### src/rtl/if_stage_pkg.sv
// Shared pipeline types for the fetch stage: FSM state encoding and PC step.
package if_stage_pkg;

    typedef enum logic [0:0] {
        FETCH = 1'b0,
        HELD  = 1'b1
    } if_state_e;

    localparam logic [31:0] PC_INCR = 32'd4;

endpackage

### src/rtl/if_stage.sv
// Instruction fetch stage: PC register, one-deep skid buffer and IF/ID register.
// Optional performance counters are built when IF_PERF_CNT_EN is defined.
//
// state | meaning
// FETCH | request outstanding to imem, imemREN=1
// HELD  | word parked in skid buffer while decode stalls, imemREN=0
module if_stage
    import if_stage_pkg::*;
#(
    parameter logic [31:0] PC_INIT = 32'h0000_0000
) (
    input  logic        CLK,
    input  logic        nRST,
    input  logic [31:0] next_pc,
    input  logic        redirect,
    input  logic        stall,
    output logic [31:0] imemaddr,
    output logic        imemREN,
    input  logic        ihit,
    input  logic [31:0] imemload,
    output logic [31:0] pc_plus4,
    output logic [31:0] ifid_instr,
    output logic [31:0] ifid_pcplus4,
    output logic        ifid_valid
`ifdef IF_PERF_CNT_EN
   ,output logic [31:0] fetch_cnt,
    output logic [31:0] stall_cnt
`endif
);

    if_state_e   state_q;
    logic [31:0] pc_q;
    logic [31:0] skid_instr_q;
    logic [31:0] skid_pcplus4_q;
    logic [31:0] ifid_instr_q;
    logic [31:0] ifid_pcplus4_q;
    logic        ifid_valid_q;

    logic        load_from_mem;
    logic        load_from_skid;
    logic        park_in_skid;
    logic        bubble;

    assign imemaddr = pc_q;
    assign pc_plus4 = pc_q + PC_INCR;
    assign imemREN  = (state_q == FETCH);

    assign ifid_instr   = ifid_instr_q;
    assign ifid_pcplus4 = ifid_pcplus4_q;
    assign ifid_valid   = ifid_valid_q;

    // Redirect outranks every other condition, so each case is gated by it.
    always_comb begin
        load_from_mem  = 1'b0;
        load_from_skid = 1'b0;
        park_in_skid   = 1'b0;
        bubble         = 1'b0;
        if (!redirect) begin
            if (state_q == FETCH) begin
                load_from_mem = ihit && !stall;
                park_in_skid  = ihit && stall;
                bubble        = !ihit && !stall;
            end else begin
                load_from_skid = !stall;
            end
        end
    end

    always_ff @(posedge CLK or negedge nRST) begin
        if (!nRST) begin
            state_q        <= FETCH;
            pc_q           <= PC_INIT;
            skid_instr_q   <= '0;
            skid_pcplus4_q <= '0;
            ifid_instr_q   <= '0;
            ifid_pcplus4_q <= '0;
            ifid_valid_q   <= 1'b0;
        end else if (redirect) begin
            state_q        <= FETCH;
            pc_q           <= next_pc;
            skid_instr_q   <= '0;
            skid_pcplus4_q <= '0;
            ifid_valid_q   <= 1'b0;
        end else begin
            case (state_q)
                FETCH: begin
                    if (load_from_mem) begin
                        ifid_instr_q   <= imemload;
                        ifid_pcplus4_q <= pc_plus4;
                        ifid_valid_q   <= 1'b1;
                        pc_q           <= next_pc;
                    end else if (park_in_skid) begin
                        skid_instr_q   <= imemload;
                        skid_pcplus4_q <= pc_plus4;
                        state_q        <= HELD;
                    end else if (bubble) begin
                        ifid_valid_q   <= 1'b0;
                    end
                end
                HELD: begin
                    if (load_from_skid) begin
                        ifid_instr_q   <= skid_instr_q;
                        ifid_pcplus4_q <= skid_pcplus4_q;
                        ifid_valid_q   <= 1'b1;
                        pc_q           <= next_pc;
                        state_q        <= FETCH;
                    end
                end
                default: state_q <= FETCH;
            endcase
        end
    end

`ifdef IF_PERF_CNT_EN
    logic [31:0] fetch_cnt_q;
    logic [31:0] stall_cnt_q;
    logic        stall_evt;

    assign stall_evt = (imemREN && !ihit) || (state_q == HELD);

    always_ff @(posedge CLK or negedge nRST) begin
        if (!nRST) begin
            fetch_cnt_q <= '0;
            stall_cnt_q <= '0;
        end else begin
            if (load_from_mem || load_from_skid) fetch_cnt_q <= fetch_cnt_q + 32'd1;
            if (stall_evt)                       stall_cnt_q <= stall_cnt_q + 32'd1;
        end
    end

    assign fetch_cnt = fetch_cnt_q;
    assign stall_cnt = stall_cnt_q;
`endif

endmodule
### config.mk
export PLATFORM = ihp-sg13g2
export DESIGN_NAME = if_stage
export DESIGN_NICKNAME = d
export VERILOG_FILES = /design/src/rtl/if_stage_pkg.sv /design/src/rtl/if_stage.sv
export SDC_FILE = /design/constraint.sdc
export NUM_CORES = 1
export LEC_CHECK = 0
export BUFFER_PORTS_ARGS = -buffer_cell sg13g2_buf_2
export CAP_MARGIN = 10
export CORE_ASPECT_RATIO = 1.75
export CORE_MARGIN = 20
export CORE_UTILIZATION = 55
export DETAILED_ROUTE_END_ITERATION = 8
export GPL_TIMING_DRIVEN = 1
export PLACE_DENSITY_LB_ADDON = 0.05
export SYNTH_ARGS = -nofsm -noshare
export SYNTH_HDL_FRONTEND = slang
export SYNTH_SLANG_ARGS = --single-unit
export TNS_END_PERCENT = 5
### constraint.sdc
create_clock -name CLK -period 1.67 [get_ports CLK]
set_input_delay 0.167 -clock CLK [delete_from_list [all_inputs] [get_ports CLK]]
set_output_delay 0.167 -clock CLK [all_outputs]
set_load 0.01 [all_outputs]
==> impl_metrics.py, run 1 <==
metrics = {
    "synthesis": {
        "syn_area_mm2": 0.0144,
        "synth_compound_area_frac": 0.128,
        "synth_top_area_cell": "dfrbpq_1",
        "synth.net_count": 897,
        "synth_warnings": 1,
        "synth-seq-cells": 162,
        "synth-xor-area-share": 0.0222,
        "syn_area_per_cell_um2": 17.4,
        "synthSimpleGateAreaFrac": 0.203,
        "ys_seq_area_frac": 0.552,
        "synth_comb_area_leader": "simple AND/OR/NAND/NOR gates",
        "yosys-top-cells-area": "dfrbpq_1 55%, o21ai_1 6.9%, a21oi_1 5.7%, nand2_1 4.2%, mux2_1 3.8%",
        "syn_inst": 828,
        "muxShareOfSynthArea": 0.0379,
        "synth_cell_types": 30,
        "yosysTopAreaCellShare": 0.552,
    },
    "global_routing": {
        "antenna_found_initial": 0,
        "grt_pass1_vias": 7441,
        "top_usage_layer": "Metal2",
        "grt_max_degree": 17,
        "overflow": 0,
        "grt_pass1_wl_um": 52700,
        "grt_util_metal3": 0.167,
        "grtUsageTotal": 0.112,
        "metal2_usage": 0.291,
        "metal4_usage": 0.00382,
    },
    "clocking": {
        "cts_root_buf": "buf_8",
        "cts-htree-levels": 5,
        "clock_path_buffers": 3,
        "clk_latency_ns": 0.37,
        "path_clk_slew_ns": 0.03,
        "cts_sinks": 162,
        "cts_tree": "built",
        "cts_buffers": 49,
    },
    "worst_setup_path": {
        "worst_ep_required_time_ns": 1.50,
        "slowest_stage": "nor4_1",
        "worst-path-max-fanout": 7,
        "start_kind": "flip-flop",
        "slowest_delay_ns": 0.26,
        "path_cells": "nand4_1 > buf_4 > nor4_1 > nand3_1 > xor2_1 > inv_1 > buf_2",
        "crit_buf_inv": 3,
        "end_kind": "output pin",
        "worstSetupPathType": "reg2out",
        "crit_arrival_ns": 1.62,
        "crit_family": "simple AND/OR/NAND/NOR gates",
    },
    "timing": {
        "fin_crit_ns": 1.79,
        "hold_viol": 0,
        "max_slew_margin": 0.836,
        "rsz0062_at_grt": "true",
        "tightest_slew_ns": 0.412,
        "post-route-worst-setup-slack_ns": -0.119,
        "drv_fanout": 1,
        "finalClockSkew_ns": 0.00906,
        "timing.final.crit_share": 1.07,
        "setup_viol": 18,
        "fmax_ghz": 0.559,
        "final-max-slew-violation-count": 0,
    },
    "cells_and_area": {
        "final_area_mm2": 0.0194,
        "fin_util": 0.765,
        "area_growth_pct": 35.0,
        "stdcell_count": 1236,
        "layout_commonest_cell": "buf_2",
        "nets": 1305,
        "drive_above_1_share": 0.245,
        "antenna_cells": 0,
        "layout_common_cells": "216 x buf_2, 152 x dfrbpq_1, 145 x buf_1, 110 x o21ai_1, 88 x a21oi_1",
    },
    "place": {
        "place.port_buffers": 198,
        "detailed_place_hpwl_um": 26100,
        "place.gp.congestion": 0.585,
        "postPlaceCellArea_mm2": 0.0165,
        "dp_worst_setup_slack_ns": 0.148,
        "dpl.cell_count": 1084,
    },
    "route": {
        "drtIter0Drc": 455,
        "drt_pass1_iterations": 4,
        "avgViaCountPerCell": 6.04,
        "route.detailed.drc": 0,
        "postRouteWirelength_um": 34700,
        "vias": 7469,
        "wl_per_cell_um": 28.1,
        "final_antenna_net_count": 0,
    },
    "min_path": {
        "hold_path.class": "in2reg",
    },
    "power_and_ir_drop": {
        "power_density_mw_per_mm2": 592,
        "net-switching-power_mw": 2.20,
        "internal_power_mw": 9.28,
        "clockPowerShare": 0.358,
        "share_seq_of_total_power": 0.522,
        "combinationalPowerShare": 0.120,
        "swShare": 0.192,
        "cellLeakagePower_nw": 536,
        "finalPower_mw": 11.5,
        "ir_drop_uv": 9350,
    },
    "floorplanning": {
        "dieArea_mm2": 0.0412,
        "die_h_um": 254,
        "initial_core_util": 0.567,
        "ioPinCount": 199,
        "std_cell_rows": 55,
        "taps": 0,
        "die_w_um": 162,
        "core_mm2": 0.0253,
    },
    "outcome": {
        "violations": "max-fanout violations, negative setup slack",
        "status": "complete, but fails checks",
    },
    "flow_run": {
        "maxCapViolations": 0,
    },
}
[per-layer routing]
metal / routed length [um] / vias to the layer above
Metal3: 15000 / 239
Metal1: - / 3762
Metal2: 18200 / 3468
Metal5: 0 / -
Metal4: 1470 / 0
[worst register-to-register path: stages (launching register included)]
cell	delay (ns)
dfrbpq_1	0.24
nand2_1	0.19
or4_1	0.26
buf_2	0.10
nor4_2	0.14
or2_1	0.12
buf_1	0.08
buf_1	0.07
buf_1	0.07
buf_1	0.07
buf_2	0.07
buf_1	0.06
mux2_1	0.09
[path summary, 6_finish.rpt]
path                                               from                        endpoint  slack [ns]  cells after the start
setup / recovery               imemaddr[14]$_DFFE_PN0P_                    pc_plus4[31]       -0.12                      7
hold / removal                             imemload[12]    skid_instr_q[12]$_DFFE_PN0P_        0.02                      3
setup reg to reg                imemaddr[6]$_DFFE_PN0P_  skid_pcplus4_q[21]$_DFFE_PN0P_           0                     12
hold reg to reg            ifid_pcplus4[29]$_DFFE_PN0P_    ifid_pcplus4[29]$_DFFE_PN0P_        0.28                      2
max in group asynchronous                          nRST    skid_instr_q[12]$_DFFE_PN0P_        1.08                      3
min in group asynchronous                          nRST         imemaddr[4]$_DFFE_PN0P_        0.07                      1
[stage by stage]
stage	hold WS [ns]	setup TNS (ns)
after detailed placement	0.279	0
after global routing	0.00556	-3.03
final	0.0210	-0.860
after CTS	0.00935	-1.08
after floorplan	0.263	0
after global placement	0.273	0
[flip-flops by register name (all words and copies together) (netlist names)]
name / cells
skid_pcplus4_q: 32
state_q: 1
ifid_valid: 1
skid_instr_q: 32
ifid_instr: 32
imemaddr: 32
ifid_pcplus4: 32
[power groups by stage]
stage / Combinational (mW) / Clock [mW] / Sequential [mW]
floorplan: 0.535 / 0 / 6.04
global placement: 1.22 / 0 / 6.00
detailed placement: 1.25 / 0 / 6.02
CTS: 1.37 / 4.13 / 5.99
global route: 1.52 / 4.29 / 6.02
finish: 1.38 / 4.11 / 5.99
[synthesized netlist by cell type, drive strengths merged]
library cell,count
nor3,9
o21ai,110
nand3b,13
or3,1
and3,10
xor2,10
or2,9
xnor2,12
buf,73
nand4,10
and4,4
nor2b,9
nand2b,45
or4,1
nand2,85
nor2,53
a21oi,91
a21o,1
dfrbpq,162
nand3,13
and2,37
mux2,30
nor4,18
inv,22
[area by class of cell]
class	instances	area, um^2
timing repair buffer	430	4150
sequential	162	7950
fill	1043	5950
clock buffer	49	1500
clock inverter	2	10.9
inverter	22	120
multi-input combinational	571	5650
[cells by family (layout without fill, tap and decap cells)]
family,Yosys count,in the layout
buf+inv,95,503
simple gates,317,317
flops,162,162
mux,30,30
compound gates,202,202
xor+xnor,22,22
[repair_timing]
| action | CTS | global route |
|---|---|---|
| gates resized for setup | 16 | 11 |
| setup endpoints to repair | 25 | 26 |
| pin swaps | 15 | 13 |
| hold endpoints to repair | 62 | 0 |
| hold buffers | 62 | 0 |
| setup buffers | 24 | 16 |
(Power assumes the default switching activity.)
==> run 2: changes to the inputs <==
--- a/config.mk
+++ b/config.mk
@@ -10,6 +10,7 @@
 export CORE_ASPECT_RATIO = 1.75
 export CORE_MARGIN = 20
 export CORE_UTILIZATION = 55
+export CTS_BUF_LIST = sg13g2_buf_4
 export DETAILED_ROUTE_END_ITERATION = 8
 export GPL_TIMING_DRIVEN = 1
 export PLACE_DENSITY_LB_ADDON = 0.05
==> impl_metrics.py, run 2 (same netlist as run 1, synthesis figures left out) <==
metrics = {
    "power_and_ir_drop": {
        "ir_drop_uv": 8760,
        "cellLeakagePower_nw": 555,
        "power_density_mw_per_mm2": 505,
        "finalPower_mw": 9.39,
    },
    "timing": {
        "hold_viol": 0,
        "final-max-slew-violation-count": 0,
        "timing.final.crit_share": 1.11,
        "tightest_slew_ns": 0.395,
        "max_slew_margin": 0.842,
        "hold_ws_ns": 0.0292,
        "drv_fanout": 1,
        "fin_crit_ns": 1.85,
        "rsz0062_at_grt": "true",
        "post-route-worst-setup-slack_ns": -0.177,
        "finalClockSkew_ns": 0.0146,
        "setup_viol": 21,
        "fmax_ghz": 0.541,
    },
    "clocking": {
        "cts_buffers": 49,
        "cts_tree": "built",
        "cts_sinks": 162,
        "clock_path_buffers": 3,
        "clk_latency_ns": 0.39,
        "path_clk_slew_ns": 0.04,
        "cts-htree-levels": 5,
        "cts_root_buf": "buf_4",
    },
    "floorplanning": {
        "ioPinCount": 199,
        "dieArea_mm2": 0.0412,
        "std_cell_rows": 55,
        "initial_core_util": 0.567,
        "die_h_um": 254,
        "core_mm2": 0.0253,
        "taps": 0,
        "die_w_um": 162,
    },
    "route": {
        "vias": 7490,
        "drtIter0Drc": 418,
        "postRouteWirelength_um": 34700,
        "wl_per_cell_um": 28.2,
        "drt_pass1_iterations": 4,
        "metal2Wirelength_um": 18000,
        "metal4_length_um": 1710,
        "avgViaCountPerCell": 6.07,
        "final_antenna_net_count": 0,
        "metal3_wirelength_um": 15000,
        "route.detailed.drc": 0,
    },
    "worst_setup_path": {
        "end_kind": "flip-flop",
        "start_kind": "flip-flop",
        "worstRegToRegCells": 14,
        "reg2reg_from": "imemaddr[14]$_DFFE_PN0P_",
        "worst_ep_required_time_ns": 1.94,
        "crit_path_start": "imemaddr[14]$_DFFE_PN0P_",
        "worst-path-max-fanout": 3,
        "crit_arrival_ns": 2.12,
        "worstSetupPathType": "reg2reg",
    },
    "cells_and_area": {
        "drive_above_1_share": 0.244,
        "nets": 1303,
        "antenna_cells": 0,
        "layout_commonest_cell": "buf_2",
        "area_growth_pct": 29.5,
        "fillers": 1120,
        "layout_common_cells": "213 x buf_2, 150 x dfrbpq_1, 143 x buf_1, 110 x o21ai_1, 91 x a21oi_1",
    },
    "global_routing": {
        "grt_max_degree": 17,
        "grt_pass1_wl_um": 52900,
        "antenna_found_initial": 0,
        "grtUsageTotal": 0.113,
        "overflow": 0,
        "grt_pass1_vias": 7588,
    },
    "place": {
        "place.gp.congestion": 0.585,
        "place.port_buffers": 198,
        "detailed_place_hpwl_um": 26100,
    },
    "min_path": {
        "whs_path_depth": 3,
        "min-delay-start": "ihit",
        "hold_path.class": "in2reg",
    },
    "flow_run": {
        "maxCapViolations": 0,
    },
    "outcome": {
        "violations": "max-fanout violations, negative setup slack",
        "status": "complete, but fails checks",
    },
}
-- run 2: metal layers --
layer,part of all wire,track usage
Metal2,0.52,0.290
Metal3,0.43,0.168
Metal4,0.049,0.00731
Metal5,0,0
-- run 2: layout make-up --
cell class              instances  area, um^2  share of cell area
flip-flops and latches        162        7960               0.428
multi-input cells             571        5640               0.303
repair buffers                428        4170               0.224
clock buffers                  49         711              0.0382
inverters                      22         120             0.00644
clock inverters                 2        10.9            0.000585
-- run 2: final timing paths --
| kind | endpoint | slack (ns) |
|---|---|---|
| worst max-delay path | skid_pcplus4_q[21]$_DFFE_PN0P_ | -0.18 |
| worst min-delay path | state_q$_DFF_PN0_ | 0.03 |
| worst max register to register | skid_pcplus4_q[21]$_DFFE_PN0P_ | -0.18 |
| worst min register to register | ifid_pcplus4[29]$_DFFE_PN0P_ | 0.28 |
| max in group asynchronous | ifid_pcplus4[7]$_DFFE_PN0P_ | 1.08 |
| min in group asynchronous | imemaddr[4]$_DFFE_PN0P_ | 0.05 |
-- run 2: metrics by stage --
stage / setup TNS (ns) / util / setup slack [ns] / area (um^2) / std cells
after floorplan: 0 / - / 0.408 / 14400 / 828
after global placement: 0 / 0.650 / 0.196 / 16500 / 1083
after detailed placement: 0 / 0.651 / 0.148 / 16500 / 1084
after CTS: -0.993 / 0.732 / -0.0765 / 18600 / 1234
after global routing: -4.12 / 0.734 / -0.236 / 18600 / 1234
final: -1.91 / 0.734 / -0.177 / 18600 / 1234
-- run 2: where the power goes --
| part | total (mW) | switching [mW] | internal, mW |
|---|---|---|---|
| Combinational | 1.39 | 0.734 | 0.654 |
| Clock | 2.03 | 0.951 | 1.07 |
| Sequential | 5.97 | 0.202 | 5.77 |
-- run 2: critical path: stages, from the launching register on --
cell and delay, ns:
dfrbpq_2 0.19, nand4_1 0.20, buf_1 0.12, or4_1 0.25
buf_2 0.12, nor4_2 0.12, or2_1 0.12, buf_1 0.07
buf_1 0.07, buf_1 0.07, buf_1 0.07, buf_1 0.07
buf_1 0.07, buf_1 0.07, mux2_1 0.09
-- run 2: what timing repair did --
action	in CTS	in global routing
hold buffers	64	0
pin swaps	17	4
resized for setup	18	11
endpoints found under the setup margin	26	27
setup buffers	35	0
hold endpoints to repair	82	0
==> run 3: changes to the inputs <==
--- a/config.mk
+++ b/config.mk
@@ -9,7 +9,7 @@
 export CAP_MARGIN = 10
 export CORE_ASPECT_RATIO = 1.75
 export CORE_MARGIN = 20
-export CORE_UTILIZATION = 55
+export CORE_UTILIZATION = 30
 export CTS_BUF_LIST = sg13g2_buf_4
 export DETAILED_ROUTE_END_ITERATION = 8
 export GPL_TIMING_DRIVEN = 1
==> impl_metrics.py, run 3 (same netlist as run 1, synthesis figures left out) <==
metrics = {
    "outcome": {
        "status": "complete, but fails checks",
        "violations": "max-fanout violations, negative setup slack",
    },
    "floorplanning": {
        "initial_core_util": 0.307,
        "std_cell_rows": 75,
        "die_h_um": 330,
        "ioPinCount": 199,
        "core_mm2": 0.0468,
        "die_w_um": 205,
        "taps": 0,
        "dieArea_mm2": 0.0677,
    },
    "worst_setup_path": {
        "start_kind": "flip-flop",
        "worstRegToRegCells": 9,
        "slowest_delay_ns": 0.22,
        "reg2reg_from": "imemaddr[5]$_DFFE_PN0P_",
        "r2r_slack_ns": 0.12,
        "path_cells": "nand4_1 > buf_2 > buf_2 > buf_2 > nor4_1 > xor2_1 > buf_2",
        "crit_buf_inv": 4,
        "worst_ep_required_time_ns": 1.50,
        "crit_top_cell": "buf_2",
        "reg2reg_to": "ifid_pcplus4[22]$_DFFE_PN0P_",
        "crit_arrival_ns": 1.70,
        "crit_end": "pc_plus4[15]",
        "crit_path_start": "imemaddr[5]$_DFFE_PN0P_",
        "worstSetupPathType": "reg2out",
        "crit_family": "buffers and inverters",
        "slowest_stage": "nand4_1",
        "worst-path-max-fanout": 3,
        "end_kind": "output pin",
        "path_depth": 7,
    },
    "clocking": {
        "cts_buffers": 49,
        "cts_tree": "built",
        "clk_latency_ns": 0.42,
        "cts_sinks": 162,
        "cts_root_buf": "buf_4",
        "path_clk_slew_ns": 0.04,
        "clock_path_buffers": 3,
        "cts-htree-levels": 5,
    },
    "cells_and_area": {
        "area_growth_pct": 31.2,
        "stdcell_count": 1247,
        "nets": 1316,
        "final_area_mm2": 0.0188,
        "layout_common_cells": "226 x buf_2, 154 x dfrbpq_1, 135 x buf_1, 110 x o21ai_1, 90 x a21oi_1",
        "antenna_cells": 0,
        "layout_commonest_cell": "buf_2",
        "fillers": 2988,
        "drive_above_1_share": 0.253,
    },
    "timing": {
        "final-max-slew-violation-count": 0,
        "post-route-worst-setup-slack_ns": -0.199,
        "drv_fanout": 1,
        "setup_viol": 23,
        "timing.final.crit_share": 1.12,
        "hold_viol": 0,
        "tightest_slew_ns": 0.326,
        "max_slew_margin": 0.870,
        "fmax_ghz": 0.535,
        "finalClockSkew_ns": 0.00924,
        "tns_ns": -2.99,
        "fin_crit_ns": 1.87,
        "rsz0062_at_grt": "true",
    },
    "route": {
        "wl_per_cell_um": 30.3,
        "avgViaCountPerCell": 5.65,
        "drtIter0Drc": 266,
        "final_antenna_net_count": 0,
        "route.detailed.drc": 0,
        "drt_pass1_iterations": 4,
        "vias": 7048,
        "postRouteWirelength_um": 37800,
    },
    "flow_run": {
        "maxCapViolations": 0,
    },
    "power_and_ir_drop": {
        "ir_drop_uv": 4450,
        "cellLeakagePower_nw": 1840,
        "finalPower_mw": 9.44,
        "power_density_mw_per_mm2": 501,
    },
    "global_routing": {
        "grt_pass1_wl_um": 55700,
        "grt_max_degree": 17,
        "grt_pass1_vias": 7607,
        "antenna_found_initial": 0,
        "overflow": 0,
        "grtUsageTotal": 0.0750,
    },
    "place": {
        "place.port_buffers": 198,
        "dpl.cell_count": 1112,
        "postPlaceCellArea_mm2": 0.0168,
        "place.gp.congestion": 0.549,
        "detailed_place_hpwl_um": 29500,
    },
    "min_path": {
        "hold_path.class": "in2reg",
    },
}
==> run 3: cell types whose count changed in the layout (fill, tap and decap cells not counted), sizes merged <==
cell         previous run  this run
buf                   413       422
dlygate4sd3            64        68
==> run 3: routing by layer <==
layer	track usage	wire length, um	up-vias
Metal3	0.113	16300	62
Metal1	-	-	3772
Metal2	0.197	21200	3214
Metal5	0	0	-
Metal4	0	338	0
==> run 3: worst min path at each step <==
stage,endpoint,cells after the start,from
CTS,state_q$_DFF_PN0_,3,redirect
global placement,ifid_pcplus4[10]$_DFFE_PN0P_,2,ifid_pcplus4[10]$_DFFE_PN0P_
floorplan,ifid_instr[0]$_DFFE_PN0P_,0,nRST
detailed placement,ifid_pcplus4[6]$_DFFE_PN0P_,2,ifid_pcplus4[6]$_DFFE_PN0P_
global route,ifid_valid$_DFFE_PN0P_,3,redirect
finish,ifid_valid$_DFFE_PN0P_,3,redirect
==> run 3: power breakdown <==
| part | total [mW] | internal, mW | switching (mW) |
|---|---|---|---|
| clock network | 2.07 | 1.08 | 0.994 |
| logic | 1.41 | 0.675 | 0.740 |
| registers | 5.95 | 5.77 | 0.184 |
==> run 3: layout make-up <==
type / count / area (um^2) / share of cell area
inverters: 22 / 120 / 0.00635
clock inverters: 2 / 10.9 / 0.000578
flip-flops and latches: 162 / 7950 / 0.422
repair buffers: 441 / 4400 / 0.233
multi-input cells: 571 / 5660 / 0.300
clock buffers: 49 / 711 / 0.0377
==> run 3: worst reg2reg max path: stages, from the launching register on <==
cell and delay (ns):
dfrbpq_2 0.19, nand4_1 0.22, buf_2 0.15, or4_1 0.18, nor4_2 0.20, xnor2_1 0.19
buf_1 0.11, buf_1 0.06, buf_2 0.07, o21ai_1 0.05
==> run 3: per-stage QoR <==
stage               setup slack, ns  hold slack, ns  utilization
global route                 -0.408          0.0186        0.403
floorplan                     0.408           0.263            -
CTS                          -0.339         0.00143        0.400
detailed placement          0.00902           0.277        0.358
global placement             0.0353           0.273        0.358
finish                       -0.199          0.0757        0.403
==> run 3: timing repair <==
action                                 CTS  global route
pin swaps                               18            11
setup buffers                            9             7
setup endpoints to repair               26            28
cloned                                   0             0
resized for setup                       25             6
endpoints found under the hold margin   97             2
hold buffers                            65             3
